==> config.mk <==
export PLATFORM = asap7
export DESIGN_NAME = bcd_event_counter
export DESIGN_NICKNAME = d
export VERILOG_FILES = /design/src/rtl/bcd_event_counter.sv
export SDC_FILE = /design/constraint.sdc
export NUM_CORES = 1
export LEC_CHECK = 0
export ABC_AREA = 1
export BUFFER_PORTS_ARGS = -buffer_cell BUFx2_ASAP7_75t_R
export CORE_ASPECT_RATIO = 1.1
export CORE_UTILIZATION = 25
export CORNER = BC
export DETAILED_ROUTE_END_ITERATION = 10
export GPL_TIMING_DRIVEN = 1
export HOLD_SLACK_MARGIN = 6.0
export MAX_ROUTING_LAYER = M5
export SYNTH_ARGS = -nofsm -noshare
export SYNTH_HDL_FRONTEND = slang
export SYNTH_SLANG_ARGS = --single-unit
==> constraint.sdc <==
# times in ps, capacitances in fF
create_clock -name clk -period 270 [get_ports clk]
set_input_delay 27 -clock clk [delete_from_list [all_inputs] [get_ports clk]]
set_output_delay 27 -clock clk [all_outputs]
set_load 5 [all_outputs]
==> src/rtl/bcd_event_counter.sv <==
// bcd_event_counter: counts synchronized active-low key presses as a multi-digit
// BCD value and drives per-digit enables with optional leading-zero blanking.
module bcd_event_counter #(
   parameter int DIGITS   = 6,
   parameter int SATURATE = 0,
   parameter int BLANK    = 1
) (
   input  logic                  clk,
   input  logic                  reset_n,
   input  logic                  inc_key,
   input  logic                  dec_key,
   input  logic                  clear,
   output logic [4*DIGITS-1:0]   digits,
   output logic [DIGITS-1:0]     digit_en,
   output logic                  overflow,
   output logic                  underflow
);
   localparam logic [DIGITS-1:0] EN_RST = (BLANK != 0) ? DIGITS'(1) : {DIGITS{1'b1}};
   logic [2:0]            inc_sync_q, inc_sync_d, dec_sync_q, dec_sync_d;
   logic [4*DIGITS-1:0]   digits_q, digits_d, inc_val, dec_val;
   logic [DIGITS-1:0]     digit_en_q, digit_en_d;
   logic                  overflow_q, overflow_d, underflow_q, underflow_d;
   logic                  inc_p, dec_p, carry, borrow, nz;
   logic [3:0]            dig;
   // sync chain bits: [0] first stage, [1] second stage, [2] previous value
   always_comb begin
      inc_sync_d = {inc_sync_q[1:0], inc_key};
      dec_sync_d = {dec_sync_q[1:0], dec_key};
      inc_p = inc_sync_q[2] & ~inc_sync_q[1];
      dec_p = dec_sync_q[2] & ~dec_sync_q[1];
      inc_val = '0;
      dec_val = '0;
      dig = 4'd0;
      carry = 1'b1;
      borrow = 1'b1;
      for (int i = 0; i < DIGITS; i++) begin
         dig = digits_q[4*i +: 4];
         inc_val[4*i +: 4] = carry ? ((dig == 4'd9) ? 4'd0 : dig + 4'd1) : dig;
         dec_val[4*i +: 4] = borrow ? ((dig == 4'd0) ? 4'd9 : dig - 4'd1) : dig;
         carry = carry & (dig == 4'd9);
         borrow = borrow & (dig == 4'd0);
      end
      // carry/borrow surviving all digits marks the all-nines / all-zeros limit
      digits_d = digits_q;
      overflow_d = 1'b0;
      underflow_d = 1'b0;
      if (clear)
         digits_d = '0;
      else if (inc_p & ~dec_p) begin
         overflow_d = carry;
         digits_d = (carry && SATURATE != 0) ? digits_q : inc_val;
      end else if (dec_p & ~inc_p) begin
         underflow_d = borrow;
         digits_d = (borrow && SATURATE != 0) ? digits_q : dec_val;
      end
      nz = 1'b0;
      digit_en_d = {DIGITS{1'b1}};
      for (int i = DIGITS - 1; i > 0; i--) begin
         nz = nz | (digits_d[4*i +: 4] != 4'd0);
         digit_en_d[i] = nz | (BLANK == 0);
      end
   end
   always_ff @(posedge clk or negedge reset_n) begin
      if (!reset_n) begin
         inc_sync_q  <= 3'b111;
         dec_sync_q  <= 3'b111;
         digits_q    <= '0;
         digit_en_q  <= EN_RST;
         overflow_q  <= 1'b0;
         underflow_q <= 1'b0;
      end else begin
         inc_sync_q  <= inc_sync_d;
         dec_sync_q  <= dec_sync_d;
         digits_q    <= digits_d;
         digit_en_q  <= digit_en_d;
         overflow_q  <= overflow_d;
         underflow_q <= underflow_d;
      end
   end
   assign digits    = digits_q;
   assign digit_en  = digit_en_q;
   assign overflow  = overflow_q;
   assign underflow = underflow_q;
endmodule

==> metrics.txt, run 1 <==
XOR/XNOR share of the synthesized area=0.0312; DP Worst Slack=roughly 0.021 ps; fin nets=508; worst setup margin=4.26 ps; WL final=about 1.0 mm; maxcap violations=0; clock-pin slew on the worst setup and hold paths=approximately 18 ps; post-route setup TNS=0 ps; Synth top cells by count=INVx1, NAND2x1, NOR2x1; clock root cell=BUFx4; min cycle time layout=about 270 ps; crit end category=register; Comb pwr share=0.506; outcome=complete, no violations; RSZ-0062 raised after global routing=yes; Pwr Density=~12000 nW/um2; complex-gate fraction of the synthesized area=0.177; vias in the first global route=3125; initial drt markers=52; Max-Slew Margin vs Limit=0.584; Clk pwr share=0.235; CP Launch Point=digits[0]; largest net degree at the start of global routing=38; final instance area=around 60 um2; wire per inst=between 1.5 and 2 um; count of endpoints failing setup in the final report=0; Synth area leaders=DFFASRHQNx1, NAND2x1, NOR2x1; Layout area overhead=29.6%; internal power=between 0.4 and 0.5 mW; sequential power share=0.259; post-detail-place hpwl=slightly below 800 um; yosys warns=1; Die Area=approximately 240 um2; asr flop ratio synth=1.00; Non-Filler Instances=between 600 and 700; layout cell share with drive strength beyond 1=0.409; clk sinks=37; Hold Violations, Final=0; combinational family with the most area after synthesis=simple AND/OR/NAND/NOR gates; Lkg Pwr=37.2 nW; Yosys reg bits=37; RD Place Congestion=0.617; Synth cell types=36; worst vdd ir=~2800 uV; # port buffers=35; Net Sw Power=0.307 mW; TritonCTS clock tree=built; Clk Latency, worst-skew pair=between 40 and 50 ps; maximum clock frequency=around 3.8 GHz; worst path arrival time=slightly below 300 ps; Switching Share=0.421; global route overflow=0; Placed Cells=between 500 and 600; Max Transition Viols Final=0; Detail Route Antenna Nets=0; Core Rows=between 50 and 60; total CTS buffers=5; Synth top area share=0.303; syn_area_per_cell=between 0.1 and 0.15 um2; Antenna Cells=0; synthesized area=between 40 and 50 um2; HP Class=primary input to async pin; die height=roughly 16 um; drt first pass iters=2; starting density of the core=0.255; global-route wire length before repair=between 1.5 and 2 mm; slew at the pin closest to its max-slew limit=around 130 ps; area share of and/or/nand/nor cells after synthesis=0.392; RR Startpoint=digits[0]; most frequently used flop master after synthesis=DFFASRHQNx1; Tcrit/Tclk final=0.984; clock tree buffer depth=2; Vias per Instance=~5.7; CP Launch Type=register; Synth area leader=DFFASRHQNx1; Max FO, Critical Path=8; adder-cell share of the synthesized area=0; post-synthesis cell count=~370; Crit Path Class=register to register; DIE WIDTH=~15 um; vias=3455; CTS HTree Levels=2; IO Pins=37; core area=181 um2; Post-Route Skew=2.55 ps; most instantiated library cell after synthesis=INVx1; CP required=around 300 ps; sequential share of the synthesized area=0.303; gr usage total=0.0653; DP Area=between 50 and 60 um2; DRC viols=0
[stage by stage]
step | util | hold WS [ps] | total power, mW
floorplan | - | 1.21 | 0.458
global placement | 0.301 | 28.1 | 0.521
detailed placement | 0.301 | 28.1 | 0.522
CTS | 0.312 | 9.70 | 0.698
global route | 0.331 | 10.2 | 0.759
finish | 0.331 | 6.48 | 0.729
[cell type report]
cell class	instances	area, um2
Tie cell	38	1.66
Fill cell	866	121
Tap cell	104	3.03
Multi-Input combinational cell	249	28.1
Inverter	67	3.25
Clock buffer	8	1.05
Timing Repair Buffer	105	8.81
Sequential cell	37	14.0
[cells in the final DEF, fill, tap and decap left out, drive strengths merged, types with 3 or more instances in the layout]
cell type  instances
DFFASRHQN         37
OA21              13
TIEHI             38
AO21              18
XOR2               9
NAND3             15
AND3              13
OR2                3
AND4               6
NOR2              51
NOR3               6
OAI21             21
INV               67
AO32               7
NAND2             50
BUF              113
AND2              20
AOI21             12
[worst max-delay path, cell delays in order, from the launching register on]
cell,delay [ps]
DFFASRHQNx1,48
BUFx3,20
NAND2x2,11
NOR2x2,13
NAND3x2,20
NOR2x2,21
BUFx3,19
AOI21x1,10
AOI211x1,14
NOR2x2,14
NOR2x2,12
NAND2x2,13
NOR3x2,16
NAND3x1,16
[cells by family (layout without fill, tap and decap cells)]
logic type | count (synthesis) | count (layout)
other cells | 1 | 38
compound gates | 75 | 75
flops | 37 | 37
xor+xnor | 9 | 9
simple gates | 165 | 165
buf+inv | 79 | 180
[power groups by stage]
| stage | Sequential, mW | Combinational [mW] | Clock [mW] |
|---|---|---|---|
| global route | 0.190 | 0.386 | 0.183 |
| global placement | 0.196 | 0.324 | 0 |
| detailed placement | 0.196 | 0.326 | 0 |
| finish | 0.189 | 0.369 | 0.171 |
| floorplan | 0.196 | 0.261 | 0 |
| CTS | 0.191 | 0.332 | 0.175 |
[per-layer routing]
| layer | GRT usage | wire length, um | vias to the layer above |
|---|---|---|---|
| M1 | - | - | 1390 |
| M2 | 0.106 | 387 | 1903 |
| M3 | 0.110 | 545 | 131 |
| M4 | 0.0124 | 57 | 31 |
| M5 | 0.0126 | 26 | 0 |
| M6 | - | 0 | 0 |
| M7 | - | 0 | - |
[sequential cells by signal, summed over array words and instances, names as in the netlist]
| signal | cells |
|---|---|
| digit_en | 5 |
| dec_sync_q | 3 |
| digits | 24 |
| inc_sync_q | 3 |
| underflow | 1 |
| overflow | 1 |
[timing repair]
action | in CTS | in global routing
hold endpoints to repair | 3 | 0
pin swaps | 0 | 28
resized for setup | 0 | 10
setup buffers | 4 | 32
setup endpoints to repair | 2 | 3
hold buffers | 7 | 0
[worst paths after layout]
kind | to | slack (ps) | depth (start not counted)
max in group asynchronous | inc_sync_q[0] | 210 | 1
min in group clk | dec_sync_q[0] | 17 | 4
max | digit_en[1] | 4 | 13
max reg2reg | digit_en[1] | 4 | 13
min | digits[22] | 6 | 1
min reg2reg | dec_sync_q[1] | 31 | 1
No activity file was read; power rests on OpenSTA's default activity.
==> run 2: changes to the inputs <==
--- a/config.mk
+++ b/config.mk
@@ -14,6 +14,7 @@
 export GPL_TIMING_DRIVEN = 1
 export HOLD_SLACK_MARGIN = 6.0
 export MAX_ROUTING_LAYER = M5
+export PLACE_DENSITY = 0.53
 export SYNTH_ARGS = -nofsm -noshare
 export SYNTH_HDL_FRONTEND = slang
 export SYNTH_SLANG_ARGS = --single-unit
==> run 2 against run 1 <==
Net effect: global-route usage grew 0.15 points; clock power shrank 9%; die area is the same; cell count decreased by 3.6%; largest cell class unchanged.
==> metrics.txt, run 2 (synthesized netlist as in run 1, its figures left out) <==
CP required=301 ps (was 298 ps); clock tree buffer depth=2 (unchanged); CTS HTree Levels=2 (unchanged); CP Launch Point=digits[12] (was digits[0]); Lkg Pwr=33.6 nW (was 37.2 nW); worst vdd ir=3080 uV (was 2820 uV); Crit Path Class=register to register (unchanged); RR Startpoint=digits[12] (was digits[0]); Clk Latency, worst-skew pair=44 ps (was 43 ps); most common cell after layout, fill and taps aside=INVx1 (was BUFx3); crit end category=register (unchanged); DIE WIDTH=15.0 um (unchanged); Die Area=244 um2 (unchanged); Layout area overhead=23.9% (was 29.6%); worst path arrival time=297 ps (was 294 ps); drt first pass iters=3 (was 2); initial drt markers=48 (was 52); count of endpoints failing setup in the final report=0 (unchanged); largest net degree at the start of global routing=27 (was 38); DRC viols=0 (unchanged); starting density of the core=0.255 (unchanged); maxcap violations=0 (unchanged); die height=16.3 um (unchanged); RSZ-0062 raised after global routing=yes (unchanged); Antenna Cells=0 (unchanged); global route overflow=0 (unchanged); clock root cell=BUFx4 (unchanged); Pwr Density=12000 nW/um2 (was 12200 nW/um2); Core Rows=52 (unchanged); clk sinks=37 (unchanged); core area=181 um2 (unchanged); fin nets=486 (was 508); vias in the first global route=3140 (was 3125); outcome=complete, no violations (unchanged); Max-Slew Margin vs Limit=0.648 (was 0.584); WL final=974 um (was 1.02 mm); Hold Violations, Final=0 (unchanged); global-route wire length before repair=1.59 mm (was 1.57 mm); # port buffers=35 (unchanged); slew at the pin closest to its max-slew limit=113 ps (was 133 ps); Tcrit/Tclk final=0.983 (was 0.984); post-detail-place hpwl=805 um (was 786 um); wire per inst=1.66 um (was 1.67 um); Max FO, Critical Path=4 (was 8); CP Launch Type=register (unchanged); vias=3336 (was 3455); Max Transition Viols Final=0 (unchanged); Detail Route Antenna Nets=0 (unchanged); total CTS buffers=5 (unchanged); min cycle time layout=266 ps (about the same); post-route setup TNS=0 ps (unchanged); hold slack=9.41 ps (was 6.48 ps); most frequent cells in the layout=INVx1, BUFx2, NAND2x1 (was BUFx3, INVx1, BUFx2); Vias per Instance=5.69 (was 5.68); clock-pin slew on the worst setup and hold paths=18 ps (about the same); TritonCTS clock tree=built (unchanged); IO Pins=37 (unchanged); gr usage total=0.0668 (was 0.0653); maximum clock frequency=3.77 GHz (was 3.76 GHz); HP Class=primary input to async pin (unchanged); layout cell share with drive strength beyond 1=0.369 (was 0.409); RD Place Congestion=0.604 (was 0.617); Post-Route Skew=3.33 ps (was 2.55 ps); Largest register FFs=24 (unchanged)
-- run 2: repair_timing --
action,4_1_cts,5_1_grt
endpoints found under the hold margin,22,0
pin swaps,0,10
setup buffers,2,8
hold buffers,8,0
setup endpoints to repair,2,3
resized for setup,0,1
-- run 2: area by class of cell --
cell class / count / area [um2]
clock buffer: 6 / 0.744
clock inverter: 2 / 0.190
tap: 104 / 3.03
fill: 886 / 124
timing repair buffer: 83 / 6.63
inverter: 67 / 3.22
multi-input combinational: 249 / 27.8
sequential: 37 / 14.0
tie: 38 / 1.66
-- run 2: power breakdown --
group | leakage, nW | switching, mW | internal, mW
Sequential | 3.96 | 0.0184 | 0.173
Combinational | 28.9 | 0.207 | 0.133
Clock | 0.756 | 0.0807 | 0.0747
Total | 33.6 | 0.306 | 0.381
-- run 2: worst paths after layout --
path	endpoint	slack, ps	cells past startpoint
max in group asynchronous	digits[11]	213	3
worst min register to register	inc_sync_q[1]	31	1
worst max register to register	digit_en[1]	4	11
min in group clk	digits[22]	13	3
worst max-delay path	digit_en[1]	4	11
worst min-delay path	digits[16]	9	2
-- run 2: critical path: stages (launching register included) --
cell         delay (ps)
DFFASRHQNx1          57
INVx1                20
AND4x1               32
NAND3x1              19
BUFx3                20
NOR2x1                9
OAI21x1               9
NAND2x1              17
NOR2x1               13
NAND3x1              24
NOR3x2               18
NAND3x1              11
-- run 2: through the flow --
stage          instances  area (um2)  power, mW  worst slack (ps)  utilization
3_3_place_gp         560        54.9      0.522            0.0324        0.303
2_1_floorplan        403        47.9      0.458              7.67            -
5_1_grt              586        57.3      0.717             -5.68        0.316
3_5_place_dp         560        54.9      0.524             0.612        0.303
4_1_cts              578        56.6      0.684              1.78        0.312
6_report             586        57.3      0.687              4.50        0.316
-- run 2: metal layers --
layer | up-vias | wire [um] | track usage
M6 | 0 | 0 | -
M5 | 0 | 25 | 0.0125
M3 | 125 | 505 | 0.108
M4 | 25 | 50 | 0.0164
M1 | 1348 | - | -
M7 | - | 0 | -
M2 | 1838 | 393 | 0.112
